`config.mk`:
```
export PLATFORM = asap7
export DESIGN_NAME = uart_tx_ctrl
export DESIGN_NICKNAME = d
export VERILOG_FILES = /design/src/rtl/uart_pkg.sv /design/src/rtl/uart_baud_tick.sv /design/src/rtl/uart_tx_ctrl.sv
export SDC_FILE = /design/constraint.sdc
export NUM_CORES = 1
export LEC_CHECK = 0
export BUFFER_PORTS_ARGS = -buffer_cell BUFx2_ASAP7_75t_R
export CAP_MARGIN = 20
export CORE_UTILIZATION = 59
export CORNER = TC
export CTS_CLUSTER_DIAMETER = 8
export CTS_CLUSTER_SIZE = 40
export DETAILED_ROUTE_END_ITERATION = 7
export GPL_TIMING_DRIVEN = 0
export PLACE_DENSITY_LB_ADDON = 0.25
export SLEW_MARGIN = 5
export SYNTH_ARGS = -nofsm -noshare
export SYNTH_HDL_FRONTEND = slang
export SYNTH_SLANG_ARGS = --single-unit
```
`constraint.sdc`:
```
# times in ps, capacitances in fF
create_clock -name clk_i -period 340 [get_ports clk_i]
set_clock_uncertainty 20 [all_clocks]
set_input_delay 68 -clock clk_i [delete_from_list [all_inputs] [get_ports clk_i]]
set_output_delay 68 -clock clk_i [all_outputs]
set_load 2 [all_outputs]
```
`src/rtl/uart_pkg.sv`:
```
// Shared types and defaults for the UART transmit path.
package uart_pkg;

  localparam int DATA_W_DEF = 8;
  localparam int DIV_W_DEF  = 16;

  localparam logic PARITY_EVEN = 1'b0;
  localparam logic PARITY_ODD  = 1'b1;

  typedef enum logic [2:0] {
    ST_IDLE,
    ST_START,
    ST_DATA,
    ST_PARITY,
    ST_STOP
  } tx_state_e;

  // Per-frame framing options captured at the pop cycle.
  typedef struct packed {
    logic par_en;
    logic par_odd;
    logic stop2;
  } tx_cfg_t;

endpackage

```
`src/rtl/uart_baud_tick.sv`:
```
// Bit-period down-counter: bit_end_o fires on the last clk of every bit.
module uart_baud_tick
  import uart_pkg::*;
#(
  parameter int DIV_W = DIV_W_DEF
) (
  input  logic             clk_i,
  input  logic             reset_i,
  input  logic             load_i,
  input  logic             run_i,
  input  logic [DIV_W-1:0] div_i,
  output logic             bit_end_o
);

  logic [DIV_W-1:0] cnt_q, cnt_d;
  logic [DIV_W-1:0] div_q, div_d;

  // Count down to zero then reload; never decrements past zero, so an
  // all-ones divisor cannot wrap.
  always_comb begin
    cnt_d     = cnt_q;
    div_d     = div_q;
    bit_end_o = run_i && (cnt_q == '0);
    if (load_i) begin
      div_d = div_i;
      cnt_d = div_i;
    end else if (run_i) begin
      cnt_d = (cnt_q == '0) ? div_q : cnt_q - DIV_W'(1);
    end
  end

  always_ff @(posedge clk_i or posedge reset_i) begin
    if (reset_i) begin
      cnt_q <= '0;
      div_q <= '0;
    end else begin
      cnt_q <= cnt_d;
      div_q <= div_d;
    end
  end

endmodule

```
`src/rtl/uart_tx_ctrl.sv`:
```
// UART transmit controller: pops a fall-through FIFO and serialises one
// frame (start, data LSB first, optional parity, 1 or 2 stops) per word.
module uart_tx_ctrl
  import uart_pkg::*;
#(
  parameter int DATA_W = DATA_W_DEF,
  parameter int DIV_W  = DIV_W_DEF
) (
  input  logic              clk_i,
  input  logic              reset_i,
  input  logic              tx_en_i,
  input  logic [DIV_W-1:0]  baud_div_i,
  input  logic              parity_en_i,
  input  logic              parity_odd_i,
  input  logic              stop2_i,
  input  logic              fifo_valid_i,
  input  logic [DATA_W-1:0] fifo_rdata_i,
  output logic              fifo_ren_o,
  output logic              tx_o,
  output logic              busy_o,
  output logic              done_o
);

  localparam int IDX_W = (DATA_W > 1) ? $clog2(DATA_W) : 1;
  localparam logic [IDX_W-1:0] IDX_LAST = IDX_W'(DATA_W - 1);

  tx_state_e         state_q, state_d;
  logic [DATA_W-1:0] shift_q, shift_d;
  logic [IDX_W-1:0]  idx_q, idx_d;
  tx_cfg_t           cfg_q, cfg_d;
  logic              par_q, par_d;
  logic              tx_q, tx_d;
  logic              done_q, done_d;

  logic pop;
  logic busy;
  logic bit_end;

  assign busy = (state_q != ST_IDLE);
  // Reset gates the pop so nothing leaves the FIFO while the block is held.
  assign pop  = (state_q == ST_IDLE) && tx_en_i && fifo_valid_i && !reset_i;

  assign fifo_ren_o = pop;
  assign tx_o       = tx_q;
  assign busy_o     = busy;
  assign done_o     = done_q;

  uart_baud_tick #(
    .DIV_W(DIV_W)
  ) u_baud_tick (
    .clk_i    (clk_i),
    .reset_i  (reset_i),
    .load_i   (pop),
    .run_i    (busy),
    .div_i    (baud_div_i),
    .bit_end_o(bit_end)
  );

  always_comb begin
    state_d = state_q;
    shift_d = shift_q;
    idx_d   = idx_q;
    cfg_d   = cfg_q;
    par_d   = par_q;
    done_d  = 1'b0;

    unique case (state_q)
      ST_IDLE: begin
        if (pop) begin
          shift_d       = fifo_rdata_i;
          cfg_d.par_en  = parity_en_i;
          cfg_d.par_odd = parity_odd_i;
          cfg_d.stop2   = stop2_i;
          par_d         = (^fifo_rdata_i) ^ (parity_odd_i == PARITY_ODD);
          idx_d         = '0;
          state_d       = ST_START;
        end
      end
      ST_START: begin
        if (bit_end) begin
          idx_d   = '0;
          state_d = ST_DATA;
        end
      end
      ST_DATA: begin
        if (bit_end) begin
          shift_d = shift_q >> 1;
          if (idx_q == IDX_LAST) begin
            idx_d   = '0;
            state_d = cfg_q.par_en ? ST_PARITY : ST_STOP;
          end else begin
            idx_d = idx_q + IDX_W'(1);
          end
        end
      end
      ST_PARITY: begin
        if (bit_end) begin
          idx_d   = '0;
          state_d = ST_STOP;
        end
      end
      ST_STOP: begin
        if (bit_end) begin
          if (cfg_q.stop2 && (idx_q == '0)) begin
            idx_d = IDX_W'(1);
          end else begin
            idx_d   = '0;
            state_d = ST_IDLE;
            done_d  = 1'b1;
          end
        end
      end
      default: state_d = ST_IDLE;
    endcase
  end

  // Line level follows the state one clk later, so each bit starts on
  // the cycle after its state/index update.
  always_comb begin
    tx_d = 1'b1;
    unique case (state_q)
      ST_IDLE:   tx_d = 1'b1;
      ST_START:  tx_d = 1'b0;
      ST_DATA:   tx_d = shift_q[0];
      ST_PARITY: tx_d = par_q;
      ST_STOP:   tx_d = 1'b1;
      default:   tx_d = 1'b1;
    endcase
  end

  always_ff @(posedge clk_i or posedge reset_i) begin
    if (reset_i) begin
      state_q <= ST_IDLE;
      shift_q <= '0;
      idx_q   <= '0;
      cfg_q   <= '0;
      par_q   <= 1'b0;
      tx_q    <= 1'b1;
      done_q  <= 1'b0;
    end else begin
      state_q <= state_d;
      shift_q <= shift_d;
      idx_q   <= idx_d;
      cfg_q   <= cfg_d;
      par_q   <= par_d;
      tx_q    <= tx_d;
      done_q  <= done_d;
    end
  end

endmodule

```
==> run summary, run 1 <==
- **run status** finished clean
- **Worst-Margin Slew** 119 ps
- **Synth async-reset ratio** 100%
- **Hold Crit Class** primary input to flip-flop
- **dominant cell type by count on the critical path** INVx4_ASAP7_75t_R
- **core outline area** 75.1 um2
- **cell family contributing the most delay on the critical path** simple AND/OR/NAND/NOR gates
- **Worst-Skew Late Latency** 59 ps
- **count of vias placed by the detailed router** 3,311
- **setup repair after global routing missed its margin** yes
- **fraction of the mapped netlist area in compound gates** 24.8%
- **final-layout setup total negative slack** 0 ps
- **Total GRT Usage** 9.65%
- **largest vdd supply drop** 4.05 mV
- **number of hold violations in the final report** 0
- **number of design-rule violations left by the first detailed-router iteration** 113
- **number of top-level pins** 35
- **share of the cycle needed by the critical path after routing** 97.6%
- **cell accounting for the most synthesized area** DFFASRHQNx1_ASAP7_75t_R
- **startpoint of the worst hold path** baud_div_i[11]
- **worst-case hold path end point** u_baud_tick.div_q[11]$_DFFE_PP0P_
- **Max Fanout on Critical Path** 4
- **Die Span X** 10.7 um
- **via count of the first global-routing pass** 3,114
- **antenna diode instance count** 0
- **clk sink count** 51
- **longest individual stage delay on the worst path** 71 ps
- **clock transition at the registers of the reported paths** 45 ps
- **Final #Nets** 445
- **most used cells in the layout excluding fill and tap cells** DFFASRHQNx1_ASAP7_75t_R, TIEHIx1_ASAP7_75t_R, BUFx2_ASAP7_75t_R, INVx1_ASAP7_75t_R, OA21x2_ASAP7_75t_R
- **fraction of the mapped netlist area in simple logic gates** 19.4%
- **largest net degree at the start of global routing** 27
- **top cells by area in the synthesized netlist** DFFASRHQNx1_ASAP7_75t_R, OA21x2_ASAP7_75t_R, AO21x1_ASAP7_75t_R
- **Syn-to-layout area delta** 18.6%
- **Worst Reg-to-Reg Cells** 6
- **unique cell type count in the Yosys netlist** 43
- **headroom to the max-slew limit** 62.9%
- **final setup vio count** 0
- **iteration count of the initial detailed-routing pass** 3
- **number of buffers inserted during clock tree synthesis** 5
- **arrival time at the worst endpoint** 244 ps
- **share of Yosys cell area claimed by the top area cell type** 42.9%
- **post-synthesis share of cell area spent on full adders, half adders and majority gates** 0%
- **type of the worst setup path** flip-flop to primary output
- **M3 routed WL** 430 um
- **Design Area, Final** 53.5 um2
- **Placed Instances** 464
- **post-DR vias/cell** 6.91
- **routed length per instance** 1.81 um
- **hpwl dp** 622 um
- **critical path buffer and inverter count** 3
- **chip height** 10.7 um
- **CP endpoint kind** primary output
- **WP data required** 252 ps
- **startpoint type of the worst setup path** flip-flop
- **share of synthesized area occupied by flip-flops and latches** 42.9%
- **number of standard cells in the layout, taps in and fillers out** 479
- **Leak Pwr** 39.0 nW
- **xor and xnor fraction of the mapped netlist area** 4.98%
- **clock tree root driver cell** BUFx2_ASAP7_75t_R
- **RR Endpoint** idx_q[2]$_DFFE_PP0P_
- **post-layout minimum cycle time** 332 ps
- **largest family of logic cells by synthesized area** compound AO/OA/AOI/OAI gates
- **minimum setup slack among reg-to-reg paths** 9 ps
- **residual DRC count** 0
- **leftover overflow at the end of global routing** 0
- **cell row count** 32
- **count of buffers from port buffering** 34
- **warnings from Yosys** 1
- **Post-Syn Area** 45.1 um2
- **final core occ** 71.2%
- **Max Cap Viol** 0
- **maximum frequency from static timing analysis** 3.01 GHz
- **H-tree level count** 2
- **post-synthesis instance total** 315
- **TritonCTS clock tree** built
- **critical path, cell by cell** AND3x4, INVx4, OR3x2, INVx4, BUFx6f
- **antenna-violating nets left** 0
- **final slew viol count** 0
- **critical register-to-register path startpoint** u_baud_tick.cnt_q[2]$_DFFE_PP0P_
- **share of final-layout standard cells stronger than drive strength 1** 39.0%
- **total power divided by cell area** 16,800 nW/um2
- **weighted congestion reported at the end of routability-driven placement** 0.617
- **Top FF cell, synth** DFFASRHQNx1_ASAP7_75t_R
- **CTS Buffer Depth** 2
- **mean post-synth cell area** 0.143 um2
- **post-detailed-routing wire length** 869 um
- **wire length of the first global-routing pass** 1420 um
- **cell with the largest stage delay on the worst path** DFFASRHQNx1_ASAP7_75t_R
- **starting density of the core** 60.0%
- **total of flip-flops plus latches after synthesis** 51
- **Die Area** 115 um2
- **area post-placement** 51.9 um2
- **Cells on Worst Hold Path** 2
- **detailed-routing wirelength on M2** 325 um
- **routed wire length on M4** 94 um
- **worst hold-check slack** 3.52 ps
[cell type report]
cell class,instances,area (um2)
buffer,12,1.27
clock buffer,7,0.642
clock inverter,1,0.0875
fill,425,21.7
inverter,39,1.81
multi-input combinational,208,22.4
sequential,51,19.3
tap,64,1.87
tie,51,2.23
timing repair buffer,46,3.82
[cell families after synthesis]
| kind of cell | after synthesis |
|---|---|
| simple gates | 94 |
| other cells | 1 |
| flops | 51 |
| compound gates | 100 |
| xor+xnor | 14 |
| buf+inv | 55 |
[synth_stat cells, types with 3 or more instances]
library cell / n
XOR2x2_ASAP7_75t_R: 3
AND4x1_ASAP7_75t_R: 10
NAND2x1_ASAP7_75t_R: 23
AND3x1_ASAP7_75t_R: 15
BUFx2_ASAP7_75t_R: 7
OA22x2_ASAP7_75t_R: 3
OA211x2_ASAP7_75t_R: 8
OAI21x1_ASAP7_75t_R: 7
NOR2x1_ASAP7_75t_R: 12
AO221x1_ASAP7_75t_R: 5
OA21x2_ASAP7_75t_R: 36
DFFASRHQNx1_ASAP7_75t_R: 51
BUFx6f_ASAP7_75t_R: 4
XNOR2x2_ASAP7_75t_R: 11
INVx1_ASAP7_75t_R: 37
AO21x1_ASAP7_75t_R: 24
AOI21x1_ASAP7_75t_R: 3
BUFx3_ASAP7_75t_R: 3
OR3x1_ASAP7_75t_R: 6
OR2x2_ASAP7_75t_R: 11
AND2x2_ASAP7_75t_R: 8
[worst max path at each step]
| stage | start | to | slack (ps) | depth (start not counted) |
|---|---|---|---|---|
| final | state_q[0]$_DFFE_PP0P_ | fifo_ren_o | 8 | 5 |
| after global placement | state_q[2]$_DFFE_PP0P_ | fifo_ren_o | -26 | 7 |
| after global routing | state_q[1]$_DFFE_PP0P_ | fifo_ren_o | -2 | 5 |
| after detailed placement | state_q[2]$_DFFE_PP0P_ | fifo_ren_o | -27 | 7 |
| after floorplan | state_q[2]$_DFFE_PP0P_ | fifo_ren_o | 17 | 6 |
| after CTS | state_q[0]$_DFFE_PP0P_ | fifo_ren_o | -26 | 8 |
[power breakdown]
group | switching [mW] | total [mW] | internal, mW
logic | 0.198 | 0.443 | 0.245
registers | 0.0730 | 0.369 | 0.296
clock network | 0.0563 | 0.0880 | 0.0317
[flip-flops by register name, indices dropped and copies added, names as in the netlist]
register	flops
par_q	1
idx_q	3
tx_o	1
cfg_q	2
state_q	3
done_o	1
u_baud_tick.div_q	16
shift_q	8
u_baud_tick.cnt_q	16
[through the flow]
| stage | setup WS (ps) | total power [mW] |
|---|---|---|
| after floorplan | 17.2 | 0.746 |
| after global placement | -26.3 | 0.792 |
| after detailed placement | -27.2 | 0.801 |
| after CTS | -26.1 | 0.905 |
| after global routing | -2.19 | 0.928 |
| final | 8.12 | 0.900 |
[repair_timing]
action                                  in CTS  in global routing
setup buffers                                9                  1
endpoints found under the setup margin       9                  1
hold buffers                                 0                  1
hold endpoints to repair                     0                  1
gates resized for setup                     11                  0
pin swaps                                    2                  2
[per-layer routing]
metal	up-vias	part of all wire, %	GRT usage, %
M1	1231	-	-
M2	1827	37	22.5
M3	224	49	19.9
M5	0	2.1	2.27
M4	29	11	2.55
M7	-	0	0
M6	0	0	0
No activity file was read; power rests on OpenSTA's default activity.
==> run 2: changes to the inputs <==
--- a/config.mk
+++ b/config.mk
@@ -7,8 +7,9 @@
 export LEC_CHECK = 0
 export BUFFER_PORTS_ARGS = -buffer_cell BUFx2_ASAP7_75t_R
 export CAP_MARGIN = 20
-export CORE_UTILIZATION = 59
+export CORE_UTILIZATION = 35
 export CORNER = TC
+export CTS_BUF_LIST = BUFx2_ASAP7_75t_R
 export CTS_CLUSTER_DIAMETER = 8
 export CTS_CLUSTER_SIZE = 40
 export DETAILED_ROUTE_END_ITERATION = 7
==> run 2 against run 1 <==
The run now ends with negative setup slack unresolved. Hold slack better by 1.5 ps. Die area rose by 54%. Global-route usage fell by 3.0 points. Design area up 3.3%. Non-clock buffer count increased by 14. Critical path depth up 1. Combinational power rose by 2%. Sequential share of layout area is 1.1 points lower. Sequential power is essentially flat. Largest power group unchanged. Maximum frequency fell by 3.8%. Total power down 0.93%. Worst setup slack lost 13 ps.
==> run summary, run 2 (synthesis gave the netlist of run 1 again) <==
- **run status** finished with violations
- **violations in the final reports** negative setup slack
- **share of final-layout standard cells stronger than drive strength 1** 41.0%, +2.0 points
- **Worst-Skew Late Latency** 60 ps, about the same
- **Total GRT Usage** 6.62%, -3.0 points
- **most common cell after layout, fill and taps aside** BUFx2_ASAP7_75t_R
- **final setup vio count** 1, +1
- **post-DR vias/cell** 6.40, -7.4%
- **leftover overflow at the end of global routing** 0, unchanged
- **largest net degree at the start of global routing** 27, unchanged
- **CP endpoint kind** primary output
- **CTS Buffer Depth** 2, unchanged
- **Die Span X** 13.3 um, +24%
- **cell row count** 41, +28%
- **maximum frequency from static timing analysis** 2.90 GHz, -3.8%
- **chip height** 13.3 um, +24%
- **post-layout minimum cycle time** 345 ps, +13.1 ps
- **number of hold violations in the final report** 0, unchanged
- **clk sink count** 51, unchanged
- **setup repair after global routing missed its margin** yes
- **headroom to the max-slew limit** 61.6%, -1.2 points
- **Leak Pwr** 41.2 nW, +5.6%
- **starting density of the core** 36.1%, -24 points
- **clock tree root driver cell** BUFx2_ASAP7_75t_R
- **post-detailed-routing wire length** 931 um, +7.1%
- **Max Cap Viol** 0, unchanged
- **Max Fanout on Critical Path** 3, -1
- **final core occ** 44.2%, -27 points
- **Final #Nets** 459, +3.1%
- **min setup slack post-route** -5.02 ps, -13.1 ps
- **residual DRC count** 0, unchanged
- **H-tree level count** 2, unchanged
- **final-layout setup total negative slack** -5.02 ps, -5.02 ps
- **number of top-level pins** 35, unchanged
- **largest vdd supply drop** 5.24 mV, +29%
- **clock transition at the registers of the reported paths** 45 ps, about the same
- **M3 routed WL** 434 um, +0.93%
- **wire length of the first global-routing pass** 1500 um, +5.6%
- **critical register-to-register path startpoint** u_baud_tick.cnt_q[9]$_DFFE_PP0P_
- **arrival time at the worst endpoint** 257 ps, +13 ps
- **worst hold-check slack** 5.02 ps, +1.50 ps
- **weighted congestion reported at the end of routability-driven placement** 0.557, -9.8%
- **uppermost metal layer occupied by signal nets** M5
- **count of buffers from port buffering** 34, unchanged
- **number of design-rule violations left by the first detailed-router iteration** 58, -49%
- **most used cells in the layout excluding fill and tap cells** BUFx2_ASAP7_75t_R, DFFASRHQNx1_ASAP7_75t_R, TIEHIx1_ASAP7_75t_R, INVx1_ASAP7_75t_R, OA21x2_ASAP7_75t_R
- **registers with the most flip-flops** u_baud_tick.cnt_q (16), u_baud_tick.div_q (16), shift_q (8)
- **routed wire length on M4** 74 um, -21%
- **share of the cycle needed by the critical path after routing** 101%, +3.9 points
- **antenna diode instance count** 0, unchanged
- **Worst-Margin Slew** 123 ps, +3.93 ps
- **Syn-to-layout area delta** 22.5%
- **startpoint type of the worst setup path** flip-flop
- **hpwl dp** 666 um, +7.1%
- **TritonCTS clock tree** built
- **antenna-violating nets left** 0, unchanged
- **Hold Crit Class** primary input to flip-flop
- **WP data required** 252 ps, about the same
- **count of vias placed by the detailed router** 3,272, -1.2%
- **startpoint of the worst hold path** fifo_rdata_i[7]
- **iteration count of the initial detailed-routing pass** 4, +1
- **total power divided by cell area** 16,200 nW/um2, -4.1%
- **detailed-routing wirelength on M2** 396 um, +22%
- **type of the worst setup path** flip-flop to primary output
- **core outline area** 125 um2, +66%
- **number of buffers inserted during clock tree synthesis** 5, unchanged
- **routed length per instance** 1.82 um, +0.43%
- **crit path from** state_q[0]$_DFFE_PP0P_
- **final slew viol count** 0, unchanged
- **via count of the first global-routing pass** 3,065, -1.6%
- **Die Area** 178 um2, +54%
run 2: metrics by stage:
stage	cell area [um2]	worst slack (ps)	instances	total power, mW
2_1_floorplan	47.3	17.2	365	0.746
3_3_place_gp	52.1	-31.2	481	0.796
3_5_place_dp	52.5	-30.7	482	0.803
4_1_cts	54.7	-32.0	502	0.900
5_1_grt	55.2	-19.2	511	0.931
6_report	55.2	-5.02	511	0.892
run 2: cell type report:
type	count	area, um2
sequential	51	19.3
tap	82	2.39
multi-input combinational	208	22.4
buffer	13	1.53
inverter	39	1.81
timing repair buffer	59	4.96
fill	666	69.7
clock inverter	2	0.117
clock buffer	6	0.437
tie	51	2.23
run 2: where the power goes:
part,total [mW],internal [mW],switching [mW]
combinational,0.450,0.252,0.198
clock,0.0757,0.0194,0.0562
sequential,0.367,0.296,0.0701
run 2: worst paths after layout:
path,slack [ps],end,cells past startpoint
setup / recovery,-5,fifo_ren_o,6
setup reg to reg,12,idx_q[2]$_DFFE_PP0P_,6
min in group asynchronous,18,u_baud_tick.cnt_q[15]$_DFFE_PP0P_,2
hold / removal,5,shift_q[7]$_DFFE_PP0P_,2
hold reg to reg,39,u_baud_tick.cnt_q[4]$_DFFE_PP0P_,1
max in group asynchronous,196,u_baud_tick.cnt_q[1]$_DFFE_PP0P_,3
run 2: worst max-delay path: stages (launching register included):
cell and delay, ps:
DFFASRHQNx1_ASAP7_75t_R 71, AND3x4_ASAP7_75t_R 34, INVx4_ASAP7_75t_R 7, OR3x2_ASAP7_75t_R 40, INVx4_ASAP7_75t_R 12, BUFx12f_ASAP7_75t_R 17, BUFx6f_ASAP7_75t_R 15
run 2: per-layer routing:
layer	GRT usage, %	up-vias
M1	-	1259
M2	15.7	1840
M3	12.8	148
M4	1.97	25
M5	1.95	0
M6	0	0
M7	0	-
run 2: timing repair:
action	4_1_cts	5_1_grt
pin swaps	2	4
resized for setup	11	0
cloned	0	0
hold buffers	2	7
setup buffers	10	6
setup endpoints to repair	11	3
endpoints found under the hold margin	2	7
